<file path="src/rtl/ula_exec_if.sv">
// Valid/ready bus between the ula_ctrl stage, the execute ALU and its consumer.
// master = upstream/downstream environment, slave = the ALU.
interface ula_exec_if #(
    parameter int WIDTH = 32,
    parameter int SHW   = $clog2(WIDTH)
);
    logic             in_valid;
    logic             in_ready;
    logic [3:0]       alu_ctrl;
    logic [WIDTH-1:0] op_a;
    logic [WIDTH-1:0] op_b;
    logic [SHW-1:0]   shamt;
    logic             out_valid;
    logic             out_ready;
    logic [WIDTH-1:0] result;
    logic             zero;
    logic             overflow;

    modport master (
        output in_valid, alu_ctrl, op_a, op_b, shamt, out_ready,
        input  in_ready, out_valid, result, zero, overflow
    );

    modport slave (
        input  in_valid, alu_ctrl, op_a, op_b, shamt, out_ready,
        output in_ready, out_valid, result, zero, overflow
    );
endinterface

</file>
<file path="src/rtl/ula_exec.sv">
// Execute-stage ALU: single-cycle logic/arith ops, iterative 1-bit/cycle shifter,
// registered result with zero/overflow flags behind a valid/ready handshake.
module ula_exec #(
    parameter int WIDTH = 32,
    parameter int SHW   = $clog2(WIDTH)
) (
    input  logic       clk,
    input  logic       rst_n,
    ula_exec_if.slave  bus
);
    typedef enum logic [1:0] {IDLE = 2'd0, SHIFT = 2'd1, DONE = 2'd2} state_t;

    localparam logic [3:0] OP_SUB  = 4'h1;
    localparam logic [3:0] OP_AND  = 4'h2;
    localparam logic [3:0] OP_OR   = 4'h3;
    localparam logic [3:0] OP_XOR  = 4'h4;
    localparam logic [3:0] OP_NOR  = 4'h5;
    localparam logic [3:0] OP_SLT  = 4'h6;
    localparam logic [3:0] OP_SLTU = 4'h7;
    localparam logic [3:0] OP_SLL  = 4'h8;
    localparam logic [3:0] OP_SRL  = 4'h9;
    localparam logic [3:0] OP_SRA  = 4'hA;

    state_t           state_r, state_s;
    logic [WIDTH-1:0] work_r, result_r, shifted_s;
    logic [SHW-1:0]   count_r;
    logic [1:0]       shop_r, shop_s;
    logic             zero_r, ovf_r, out_valid_r;
    logic             in_ready_s, accept_s, is_shift_s, start_shift_s;
    logic [WIDTH:0]   calc_s;

    // Single-cycle datapath; shift codes only reach here with a zero amount, so they pass op_b.
    function automatic logic [WIDTH:0] alu_calc(input logic [3:0] ctrl,
                                                input logic [WIDTH-1:0] a,
                                                input logic [WIDTH-1:0] b);
        logic [WIDTH-1:0] r;
        logic             ov;
        r  = a + b;
        ov = 1'b0;
        case (ctrl)
            OP_SUB: begin
                r  = a - b;
                ov = (a[WIDTH-1] != b[WIDTH-1]) && (r[WIDTH-1] != a[WIDTH-1]);
            end
            OP_AND:  r = a & b;
            OP_OR:   r = a | b;
            OP_XOR:  r = a ^ b;
            OP_NOR:  r = ~(a | b);
            OP_SLT:  r = {{(WIDTH-1){1'b0}}, ($signed(a) < $signed(b))};
            OP_SLTU: r = {{(WIDTH-1){1'b0}}, (a < b)};
            OP_SLL, OP_SRL, OP_SRA: r = b;
            default: begin
                r  = a + b;
                ov = (a[WIDTH-1] == b[WIDTH-1]) && (r[WIDTH-1] != a[WIDTH-1]);
            end
        endcase
        return {ov, r};
    endfunction

    // Handshake, op decode, one-bit shift step and next-state selection.
    always_comb begin
        state_s    = state_r;
        in_ready_s = 1'b0;
        shop_s     = 2'd0;
        shifted_s  = work_r;
        case (state_r)
            IDLE:    in_ready_s = rst_n;
            DONE:    in_ready_s = rst_n & bus.out_ready;
            default: in_ready_s = 1'b0;
        endcase
        accept_s      = bus.in_valid & in_ready_s;
        is_shift_s    = (bus.alu_ctrl == OP_SLL) || (bus.alu_ctrl == OP_SRL) ||
                        (bus.alu_ctrl == OP_SRA);
        start_shift_s = accept_s && is_shift_s && (bus.shamt != {SHW{1'b0}});
        calc_s        = alu_calc(bus.alu_ctrl, bus.op_a, bus.op_b);
        case (bus.alu_ctrl)
            OP_SRL:  shop_s = 2'd1;
            OP_SRA:  shop_s = 2'd2;
            default: shop_s = 2'd0;
        endcase
        case (shop_r)
            2'd0:    shifted_s = {work_r[WIDTH-2:0], 1'b0};
            2'd1:    shifted_s = {1'b0, work_r[WIDTH-1:1]};
            default: shifted_s = {work_r[WIDTH-1], work_r[WIDTH-1:1]};
        endcase
        case (state_r)
            IDLE, DONE: begin
                if (accept_s) begin
                    state_s = start_shift_s ? SHIFT : DONE;
                end else if (state_r == DONE && bus.out_ready) begin
                    state_s = IDLE;
                end else begin
                    state_s = state_r;
                end
            end
            SHIFT: begin
                if (count_r == SHW'(1)) begin
                    state_s = DONE;
                end else begin
                    state_s = SHIFT;
                end
            end
            default: state_s = IDLE;
        endcase
    end

    // State, shifter and result/flag registers with synchronous active-low reset.
    always_ff @(posedge clk) begin
        if (!rst_n) begin
            state_r     <= IDLE;
            work_r      <= {WIDTH{1'b0}};
            count_r     <= {SHW{1'b0}};
            shop_r      <= 2'd0;
            result_r    <= {WIDTH{1'b0}};
            zero_r      <= 1'b0;
            ovf_r       <= 1'b0;
            out_valid_r <= 1'b0;
        end else begin
            state_r <= state_s;
            if (start_shift_s) begin
                work_r      <= bus.op_b;
                count_r     <= bus.shamt;
                shop_r      <= shop_s;
                out_valid_r <= 1'b0;
            end else if (accept_s) begin
                result_r    <= calc_s[WIDTH-1:0];
                zero_r      <= (calc_s[WIDTH-1:0] == {WIDTH{1'b0}});
                ovf_r       <= calc_s[WIDTH];
                out_valid_r <= 1'b1;
            end else if (state_r == SHIFT) begin
                work_r  <= shifted_s;
                count_r <= count_r - SHW'(1);
                if (count_r == SHW'(1)) begin
                    result_r    <= shifted_s;
                    zero_r      <= (shifted_s == {WIDTH{1'b0}});
                    ovf_r       <= 1'b0;
                    out_valid_r <= 1'b1;
                end
            end else if (state_r == DONE && bus.out_ready) begin
                out_valid_r <= 1'b0;
            end
        end
    end

    assign bus.in_ready  = in_ready_s;
    assign bus.out_valid = out_valid_r;
    assign bus.result    = result_r;
    assign bus.zero      = zero_r;
    assign bus.overflow  = ovf_r;
endmodule

</file>
<file path="src/flat_wrapper.sv">
// flat-port wrapper written by rule: the top's interface ports become plain ports
module ula_exec_flat 
#(
    parameter int WIDTH = 32,
    parameter int SHW   = $clog2(WIDTH)
)
  (clk, rst_n, bus_in_valid, bus_alu_ctrl, bus_op_a, bus_op_b, bus_shamt, bus_out_ready, bus_in_ready, bus_out_valid, bus_result, bus_zero, bus_overflow);
  ula_exec_if #(.WIDTH(WIDTH), .SHW(SHW)) bus_i ();
  input  logic clk;
  input  logic rst_n;
  input wire logic [$bits(bus_i.in_valid)-1:0] bus_in_valid;
  input wire logic [$bits(bus_i.alu_ctrl)-1:0] bus_alu_ctrl;
  input wire logic [$bits(bus_i.op_a)-1:0] bus_op_a;
  input wire logic [$bits(bus_i.op_b)-1:0] bus_op_b;
  input wire logic [$bits(bus_i.shamt)-1:0] bus_shamt;
  input wire logic [$bits(bus_i.out_ready)-1:0] bus_out_ready;
  output wire logic [$bits(bus_i.in_ready)-1:0] bus_in_ready;
  output wire logic [$bits(bus_i.out_valid)-1:0] bus_out_valid;
  output wire logic [$bits(bus_i.result)-1:0] bus_result;
  output wire logic [$bits(bus_i.zero)-1:0] bus_zero;
  output wire logic [$bits(bus_i.overflow)-1:0] bus_overflow;
  assign bus_i.in_valid = bus_in_valid;
  assign bus_i.alu_ctrl = bus_alu_ctrl;
  assign bus_i.op_a = bus_op_a;
  assign bus_i.op_b = bus_op_b;
  assign bus_i.shamt = bus_shamt;
  assign bus_i.out_ready = bus_out_ready;
  assign bus_in_ready = bus_i.in_ready;
  assign bus_out_valid = bus_i.out_valid;
  assign bus_result = bus_i.result;
  assign bus_zero = bus_i.zero;
  assign bus_overflow = bus_i.overflow;
  ula_exec #(.WIDTH(WIDTH), .SHW(SHW)) u_core (.clk(clk), .rst_n(rst_n), .bus(bus_i));
endmodule
</file>
<file path="config.mk">
export PLATFORM = ihp-sg13g2
export DESIGN_NAME = ula_exec_flat
export DESIGN_NICKNAME = d
export VERILOG_FILES = /design/src/rtl/ula_exec_if.sv /design/src/rtl/ula_exec.sv /design/src/flat_wrapper.sv
export SDC_FILE = /design/constraint.sdc
export NUM_CORES = 1
export LEC_CHECK = 0
export BUFFER_PORTS_ARGS = -buffer_cell sg13g2_buf_2
export CAP_MARGIN = 5
export CORE_ASPECT_RATIO = 0.8
export CORE_MARGIN = 24
export CORE_UTILIZATION = 55
export DETAILED_ROUTE_END_ITERATION = 7
export PLACE_DENSITY = 0.77
export SLEW_MARGIN = 10
export SYNTH_ARGS = -nofsm -noshare
export SYNTH_HDL_FRONTEND = slang
export SYNTH_SLANG_ARGS = --single-unit
</file>
<file path="constraint.sdc">
create_clock -name clk -period 2.7 [get_ports clk]
set_input_delay 0.54 -clock clk [delete_from_list [all_inputs] [get_ports clk]]
set_output_delay 0.54 -clock clk [all_outputs]
set_load 0.005 [all_outputs]
</file>
==> results of run 1 <==
## flip-flops by register name, indices dropped and copies added (netlist names)
| register | flops |
|---|---|
| u_core.bus.out_valid | 1 |
| u_core.bus.overflow | 1 |
| u_core.bus.result | 32 |
| u_core.bus.zero | 1 |
| u_core.count_r | 5 |
| u_core.shop_r | 2 |
| u_core.state_r | 2 |
| u_core.work_r | 32 |
## worst paths after layout
check / endpoint / slack (ns) / cells past startpoint
worst max register to register: u_core.bus.zero / 0.32 / 14
worst min register to register: u_core.bus.result[23] / 0.30 / 2
worst min-delay path: u_core.bus.result[23] / 0.30 / 2
worst max-delay path: u_core.bus.zero / 0.02 / 17
## power groups by stage
| stage | sequential (uW) | combinational (uW) | clock [uW] |
|---|---|---|---|
| 3_3_place_gp | 1620 | 1250 | 0 |
| 3_5_place_dp | 1620 | 1280 | 0 |
| 5_1_grt | 1610 | 1490 | 1320 |
| 4_1_cts | 1600 | 1300 | 1280 |
| 6_report | 1610 | 1370 | 1280 |
| 2_1_floorplan | 1610 | 860 | 0 |
## cell type report
type                            count  share of cell area
Timing Repair Buffer              638               0.211
Tie cell                           76              0.0223
Clock buffer                       17              0.0302
Multi-Input combinational cell   1425               0.572
Sequential cell                    76               0.150
Inverter                           62              0.0137
Clock inverter                      4            0.000879
## routing by layer
metal,vias to the layer above,global-route usage,wire length [um],share of wire
Metal3,957,0.210,26100,0.43
Metal1,7212,-,-,-
Metal2,6846,0.330,28000,0.47
Metal5,-,0,103,0.0017
Metal4,10,0.00633,5830,0.097
## critical path, cell delays in order
cell	delay (ns)
buf_16	0.06
xnor2_1	0.14
buf_2	0.12
nor4_2	0.14
a22oi_1	0.10
buf_4	0.11
or2_2	0.17
a221oi_1	0.22
buf_8	0.13
or2_1	0.08
a21o_1	0.12
mux2_1	0.17
a221oi_1	0.20
nand2_1	0.11
nor4_2	0.18
nand4_1	0.14
o21ai_1	0.11
## cell usage in the layout (no fill, tap or decap), types with 3 or more instances in the layout
master and n:
or4_1 7, a21oi_1 148, nand2b_1 48, a221oi_1 50, nor3_2 8, buf_8 13, nor2b_2 3, nor4_2 6
and4_1 10, buf_1 446, nand2b_2 3, o21ai_1 230, buf_4 8, nand3_1 57, or2_1 18, nand2_1 158
a21oi_2 3, and2_1 42, inv_1 65, dfrbpq_1 76, mux2_1 50, buf_2 171, nor3_1 58, tiehi 76
nor4_1 36, nor2b_1 30, nand4_1 30, xnor2_1 41, or3_1 5, nor2_1 217, a22oi_1 65, xor2_1 41
nand3b_1 11, a21o_1 22, and3_1 20, buf_16 17
## logic make-up after synthesis
kind of cell | count (synthesis) | synth area share
compound gates | 519 | 0.256
buf+inv | 295 | 0.124
xor+xnor | 82 | 0.0588
simple gates | 774 | 0.333
flops | 76 | 0.184
mux | 50 | 0.0448
other cells | 1 | 0.000358
## stage by stage
step	instance area [um2]	setup TNS, ns	utilization	hold slack [ns]
final	24800	0	0.696	0.296
after global routing	24800	-0.244	0.696	0.311
after CTS	24300	0	0.682	0.297
after detailed placement	23500	-2.76	0.660	0.289
after global placement	23500	-1.78	0.660	0.280
after floorplan	20800	0	-	0.274
## what timing repair did
| action | CTS | global route |
|---|---|---|
| gates resized for setup | 3 | 50 |
| pin swaps | 2 | 65 |
| setup buffers | 2 | 35 |
| gates cloned | 0 | 0 |
| setup endpoints to repair | 1 | 12 |
==> flow_metrics.tcl, run 1 <==
set metrics [dict create \
    die_h_um 220 \
    cts_buffers 17 \
    ys.flop_type "dfrbpq_1" \
    drv_fanout 1 \
    start_kind "input port" \
    fp.coreArea_um2 35600 \
    yosysSeqAreaShare 0.184 \
    yosys_warnings 1 \
    io_buffers 112 \
    total_power_uw 4250 \
    synth.cell_area_um2 20300 \
    synthTopCellsByCount "o21ai_1 (230), nor2_1 (218), nand2_1 (158)" \
    first_global_vias 14200 \
    endpoint_kind "flop" \
    drt_iter0_markers 1219 \
    clock.fmax_ghz 0.374 \
    startpoint "bus_op_b[5]" \
    synth_top_cell_by_area "dfrbpq_1" \
    drt_wl_total_mm 60.1 \
    tap_cells 0 \
    max_cap_viol_count 0 \
    clkTransAtPathRegs_ns 0.03 \
    power_per_cell_area_nw_per_um2 172 \
    wl_per_cell_um 26.2 \
    drt_pass1_iterations 5 \
    area_delta_synth_final_pct 22.4 \
    pre_cts_slack_ns -0.405 \
    rsz0062_at_grt "yes" \
    required_ns 2.86 \
    h-tree-depth 4 \
    synth.top_cell.area_share 0.184 \
    vias 15000 \
    clkPwrFrac 0.300 \
    placedCellCount 2241 \
    synthTopCellsByArea "dfrbpq_1 (18%), o21ai_1 (10%), nor2_1 (7.8%)" \
    grt_pass1_wl_mm 92.7 \
    nets 2373 \
    fillCellCount 1955 \
    run_status "complete, but fails checks" \
    violations "fanout limit" \
    crit_path_max_fanout 4 \
    layoutNonFillerInstCount 2298 \
    period_share 0.991 \
    switchingPower_uw 1210 \
    ant_nets 0 \
    diodes 0 \
    gp_congestion 0.584 \
    worst_ep_arrival_time_ns 2.84 \
    period_minus_slack_ns 2.68 \
    leakage_uw 0.789 \
    crit_type "input port to flop" \
    grt_max_degree 17 \
    slew_violations 0 \
    grt_use_total 0.133 \
    setup_viol 0 \
    die_w_um 263 \
    boundaryPins 113 \
    cts_max_path_buffers 2 \
    antenna_found_initial 0 \
    drt-vias-per-instance 6.54 \
    irDropWorstVdd_v 0.00476 \
    cts_tree "built" \
    finClkSkew_ns 0.00709 \
    rows 44 \
    min-delay-start "u_core.bus.result[23]" \
    holdCritPathClass "flop to flop" \
    tightest_slew_ns 0.320 \
    start_util 0.569 \
    clock_latency_ns 0.29 \
    place_hpwl_mm 49.1 \
    seqPwrFrac 0.377 \
    multi_input_area_um2 14200 \
    synth_cells 1797 \
    holdBufCountCts 0 \
    relSlewSlack 0.872 \
    seqCellArea_um2 3720 \
    setup_ws_ns 0.0232 \
    combinationalPowerShare 0.323 \
    cts.sinks 76 \
    yosysMostFrequentCell "o21ai_1" \
    grt.overflow.total 0 \
    ctsRootBufferMaster "buf_8" \
    p_int_uw 3040 \
    syn_area_per_cell_um2 11.3 \
    die_area_um2 57700 \
    worstReg2RegStart "u_core.state_r[0]" \
    switching_share 0.285 \
    ys_types 37 \
    layout-drive-gt1-share 0.105 \
    ys_seq_elements 76 \
    drcViolationCount 0 \
    final-hold-violation-count 0 \
]
(Power assumes the default switching activity.)
==> run 2: changes to the inputs <==
CTS_BUF_LIST = sg13g2_buf_8   (was not set)
==> run 2 against run 1 <==
- the flow finishes with violations (fanout limit, setup timing)
- worst hold slack gained 0.00084 ns
- wire length shrank 0.30%
- power down 11%
- clock skew fell by 0.0022 ns
- non-clock buffer count grew 2
- critical path type unchanged
- largest cell class unchanged
- largest power group unchanged
- highest routed layer unchanged
==> flow_metrics.tcl, run 2 (synthesis results as in run 1) <==
set metrics [dict create \
    multi_input_area_um2 14200 \
    final-hold-violation-count 0 \
    layout-drive-gt1-share 0.113 \
    seqPwrFrac 0.426 \
    grt_use_total 0.132 \
    drt-vias-per-instance 6.52 \
    period_share 1.03 \
    period_minus_slack_ns 2.77 \
    power_per_cell_area_nw_per_um2 153 \
    endpoint_kind "flop" \
    holdBufCountCts 0 \
    regToRegSetupSlack_ns 0.34 \
    place_hpwl_mm 49.1 \
    clkTransAtPathRegs_ns 0.03 \
    clock_latency_ns 0.22 \
    tap_cells 0 \
    cts_max_path_buffers 2 \
    holdWs_ns 0.297 \
    vias 15000 \
    nets 2375 \
    combinationalPowerShare 0.370 \
    rsz0062_at_grt "yes" \
    crit_type "input port to flop" \
    rows 44 \
    wl_per_cell_um 26.1 \
    placedCellCount 2241 \
    drt_wl_total_mm 59.9 \
    drv_fanout 1 \
    diodes 0 \
    setup_ws_ns -0.0689 \
    cts_tree "built" \
    violations "fanout limit, setup timing" \
    ant_nets 0 \
    die_h_um 220 \
    tightest_slew_ns 0.321 \
    mostFrequentLayoutCell "buf_1" \
    ctsRootBufferMaster "buf_8" \
    grt_max_degree 17 \
    switching_share 0.303 \
    drt_iter0_markers 1238 \
    cts.sinks 76 \
    h-tree-depth 4 \
    clock.fmax_ghz 0.361 \
    first_global_vias 14200 \
    die_w_um 263 \
    holdCritPathClass "flop to flop" \
    switchingPower_uw 1140 \
    worst_ep_arrival_time_ns 2.86 \
    grt.overflow.total 0 \
    seqCellArea_um2 3720 \
    leakage_uw 0.797 \
    layoutNonFillerInstCount 2300 \
    gp_congestion 0.584 \
    required_ns 2.80 \
    slew_violations 0 \
    start_kind "input port" \
    max_cap_viol_count 0 \
    setup_viol 2 \
    fillCellCount 1959 \
    io_buffers 112 \
    p_int_uw 2620 \
    clkPwrFrac 0.204 \
    irDropWorstVdd_v 0.00289 \
    run_status "complete, but fails checks" \
    drt_pass1_iterations 5 \
    finClkSkew_ns 0.00494 \
    crit_path_max_fanout 5 \
    drcViolationCount 0 \
    area_delta_synth_final_pct 21.7 \
    relSlewSlack 0.872 \
    boundaryPins 113 \
    fp.coreArea_um2 35600 \
    final_cell_mix "buf_1 (443), o21ai_1 (230), nor2_1 (217)" \
    grt_pass1_wl_mm 92.1 \
    antenna_found_initial 0 \
    cts_buffers 17 \
    die_area_um2 57700 \
    start_util 0.569 \
]
[run 2: metrics by stage]
| step | power [uW] | setup WS [ns] | instance area [um2] | utilization | TNS (ns) |
|---|---|---|---|---|---|
| floorplan | 2470 | 0.0378 | 20800 | - | 0 |
| global placement | 2860 | -0.336 | 23500 | 0.660 | -1.78 |
| detailed placement | 2900 | -0.405 | 23500 | 0.660 | -2.76 |
| CTS | 3670 | 0.00582 | 24000 | 0.674 | 0 |
| global route | 3930 | -0.166 | 24600 | 0.692 | -0.801 |
| finish | 3770 | -0.0689 | 24600 | 0.692 | -0.0794 |
[run 2: critical path: stages]
cell,delay (ns)
buf_2,0.07
buf_1,0.10
nand2b_1,0.08
a21o_1,0.15
nand3_1,0.20
buf_1,0.12
and4_2,0.11
o21ai_1,0.16
buf_1,0.12
nand4_1,0.12
nand3_1,0.13
mux2_1,0.19
a221oi_1,0.21
nand2_1,0.10
nor4_2,0.20
nand4_1,0.15
o21ai_1,0.11
[run 2: repair_timing]
item                       in CTS  in global routing
pin swaps                       6                 72
setup endpoints to repair       3                 14
setup buffers                   8                 34
resized for setup               6                 75
cloned                          0                  0
[run 2: worst paths after layout]
kind	endpoint	start	cells after the start
max	u_core.bus.zero	bus_op_b[0]	17
min	u_core.bus.result[16]	u_core.bus.result[16]	2
max reg2reg	u_core.bus.zero	u_core.state_r[0]	14
min reg2reg	u_core.bus.result[16]	u_core.bus.result[16]	2
[run 2: per-layer routing]
metal / part of all wire / wire, um / GRT usage / vias up
Metal5: 0.00097 / 58 / 0 / -
Metal4: 0.094 / 5620 / 0.00588 / 6
Metal3: 0.44 / 26200 / 0.210 / 908
Metal2: 0.47 / 28100 / 0.325 / 6865
Metal1: - / - / - / 7215
[run 2: layout make-up]
type | count | area share
Inverter | 62 | 0.0138
Clock buffer | 17 | 0.0163
Tie cell | 76 | 0.0224
Multi-Input combinational cell | 1425 | 0.578
Timing Repair Buffer | 640 | 0.218
Clock inverter | 4 | 0.000883
Sequential cell | 76 | 0.151
[run 2: power by group through the flow]
stage | combinational [uW] | sequential, uW | clock, uW
CTS | 1300 | 1600 | 771
detailed placement | 1280 | 1620 | 0
floorplan | 860 | 1610 | 0
global placement | 1250 | 1620 | 0
finish | 1390 | 1600 | 770
global route | 1510 | 1610 | 808
==> run 3: changes to the inputs <==
CELL_PAD_IN_SITES_DETAIL_PLACEMENT = 2   (was not set)
CELL_PAD_IN_SITES_GLOBAL_PLACEMENT = 2   (was not set)
CORE_UTILIZATION = 34   (was 55)
PLACE_DENSITY = not set   (was 0.77)
PLACE_DENSITY_LB_ADDON = 0.1   (was not set)
==> run 3 against run 2 <==
- the run still ends with fanout limit, setup timing unresolved
- power grew 4.9%
- cell area grew 3.5%
- critical path depth shrank 2
- highest routed layer unchanged
- combinational power grew 12%
- critical path type unchanged
- via count shrank 2.2%
- sequential share of layout area shrank 0.51 points
==> flow_metrics.tcl, run 3 (synthesis results as in run 1) <==
set metrics [dict create \
    crit_type "input port to flop" \
    grt_pass1_wl_mm 115 \
    nets 2420 \
    crit_path_top_delay_cell "a221oi_1" \
    setup_ws_ns -0.0461 \
    area_delta_synth_final_pct 25.9 \
    period_share 1.02 \
    tap_cells 0 \
    max_cap_viol_count 0 \
    rows 57 \
    start_kind "input port" \
    clock.fmax_ghz 0.364 \
    wl_per_cell_um 33.0 \
    grt_max_degree 17 \
    p_int_uw 2680 \
    first_global_vias 15300 \
    clkTransAtPathRegs_ns 0.03 \
    holdCritPathClass "flop to flop" \
    antenna_found_initial 0 \
    tightest_slew_ns 0.370 \
    metal4_length_mm 2.37 \
    h-tree-depth 4 \
    clock_latency_ns 0.24 \
    drcViolationCount 0 \
    fp.coreArea_um2 58700 \
    die_area_um2 85400 \
    run_status "complete, but fails checks" \
    mostFrequentLayoutCell "buf_1" \
    start_util 0.345 \
    die_h_um 266 \
    boundaryPins 113 \
    final-hold-violation-count 0 \
    gp_congestion 0.494 \
    irDropWorstVdd_v 0.00869 \
    cts_tree "built" \
    grt.overflow.total 0 \
    cts.sinks 76 \
    place_hpwl_mm 64.4 \
    cts_max_path_buffers 2 \
    cts_buffers 17 \
    required_ns 2.80 \
    ctsRootBufferMaster "buf_8" \
    drv_fanout 1 \
    power_per_cell_area_nw_per_um2 155 \
    metal2_length_mm 41.1 \
    diodes 0 \
    finClkSkew_ns 0.00611 \
    slew_violations 0 \
    drt-vias-per-instance 6.25 \
    ant_nets 0 \
    combinationalPowerShare 0.392 \
    io_buffers 112 \
    leakage_uw 2.12 \
    fin_setup_tns_ns -0.100 \
    wl_metal3_mm 33.8 \
    crit_path_cell_trace "buf_2 > buf_1 > a21o_1 > buf_2 > nand3_1 > a21o_1 > xnor2_1 > a221oi_1 > nand3_1 > or4_1 > nor3_2 > nand4_1 > nor4_2 > nand4_1 > o21ai_1" \
    drt_iter0_markers 786 \
    violations "fanout limit, setup timing" \
    drt_pass1_iterations 5 \
    switchingPower_uw 1260 \
    endpoint_kind "flop" \
    rsz0062_at_grt "yes" \
    grt_use_total 0.115 \
    crit_path_max_fanout 4 \
    die_w_um 321 \
    layout-drive-gt1-share 0.134 \
    critPathMaxStageDelay_ns 0.34 \
    worst_ep_arrival_time_ns 2.85 \
    relSlewSlack 0.852 \
    period_minus_slack_ns 2.75 \
    drt_wl_total_mm 77.3 \
    total_power_uw 3950 \
    final_cell_mix "buf_1 (450), o21ai_1 (230), nor2_1 (215)" \
    vias 14700 \
    switching_share 0.320 \
    setup_viol 3 \
    clkPwrFrac 0.202 \
    seqPwrFrac 0.406 \
]
==> run 3: cell count changes in the layout (fill, tap and decap cells not counted), sizes merged <==
cell,delta
buf,+45
==> run 3: routing by layer <==
layer / part of all wire / up-vias / global-route usage
Metal3: 0.44 / 360 / 0.182
Metal4: 0.031 / 2 / 0.000759
Metal1: - / 7313 / -
Metal2: 0.53 / 6991 / 0.290
Metal5: 0.00022 / - / 0
==> run 3: through the flow <==
step	instances	hold WS [ns]	cell area (um2)	setup slack, ns	util
2_1_floorplan	1872	0.274	20800	0.0378	-
3_3_place_gp	2266	0.284	23800	-0.725	0.406
3_5_place_dp	2266	0.292	23800	-0.724	0.406
4_1_cts	2306	0.300	24500	-0.0663	0.417
5_1_grt	2345	0.315	25500	-0.213	0.434
6_report	2345	0.300	25500	-0.0461	0.434
==> run 3: final cells by class <==
cell class | count | area, um2
repair buffers | 685 | 6130
fillers | 4324 | 33200
tie cells | 76 | 552
inverters | 62 | 343
multi-input cells | 1425 | 14300
clock inverters | 4 | 21.8
clock buffers | 17 | 401
flip-flops and latches | 76 | 3720
==> run 3: power by group through the flow <==
stage | combinational [uW] | sequential [uW] | clock [uW]
after detailed placement | 1400 | 1620 | 0
after global routing | 1690 | 1610 | 863
after global placement | 1350 | 1620 | 0
after CTS | 1440 | 1600 | 810
after floorplan | 860 | 1610 | 0
final | 1550 | 1600 | 797
==> run 3: timing repair <==
item,CTS,global route
hold buffers,0,0
pin swaps,21,87
endpoints found under the hold margin,0,0
setup buffers,19,45
setup endpoints to repair,9,16
resized for setup,10,111
==> run 3: path summary, 6_finish.rpt <==
path | from | end | slack (ns) | depth (start not counted)
worst max-delay path | bus_op_a[1] | u_core.bus.zero | -0.05 | 15
worst min-delay path | u_core.bus.result[27] | u_core.bus.result[27] | 0.30 | 2
worst max register to register | u_core.count_r[0] | u_core.bus.zero | 0.33 | 12
worst min register to register | u_core.bus.result[27] | u_core.bus.result[27] | 0.30 | 2
==> run 3: critical path: cells and delay by family <==
family / cells / cell delay (ns)
and+or+nand+nor: 7 / 1.13
xor gates and xnor gates: 1 / 0.11
AOI/OAI and AO/OA: 4 / 0.76
buffers and inverters: 3 / 0.30
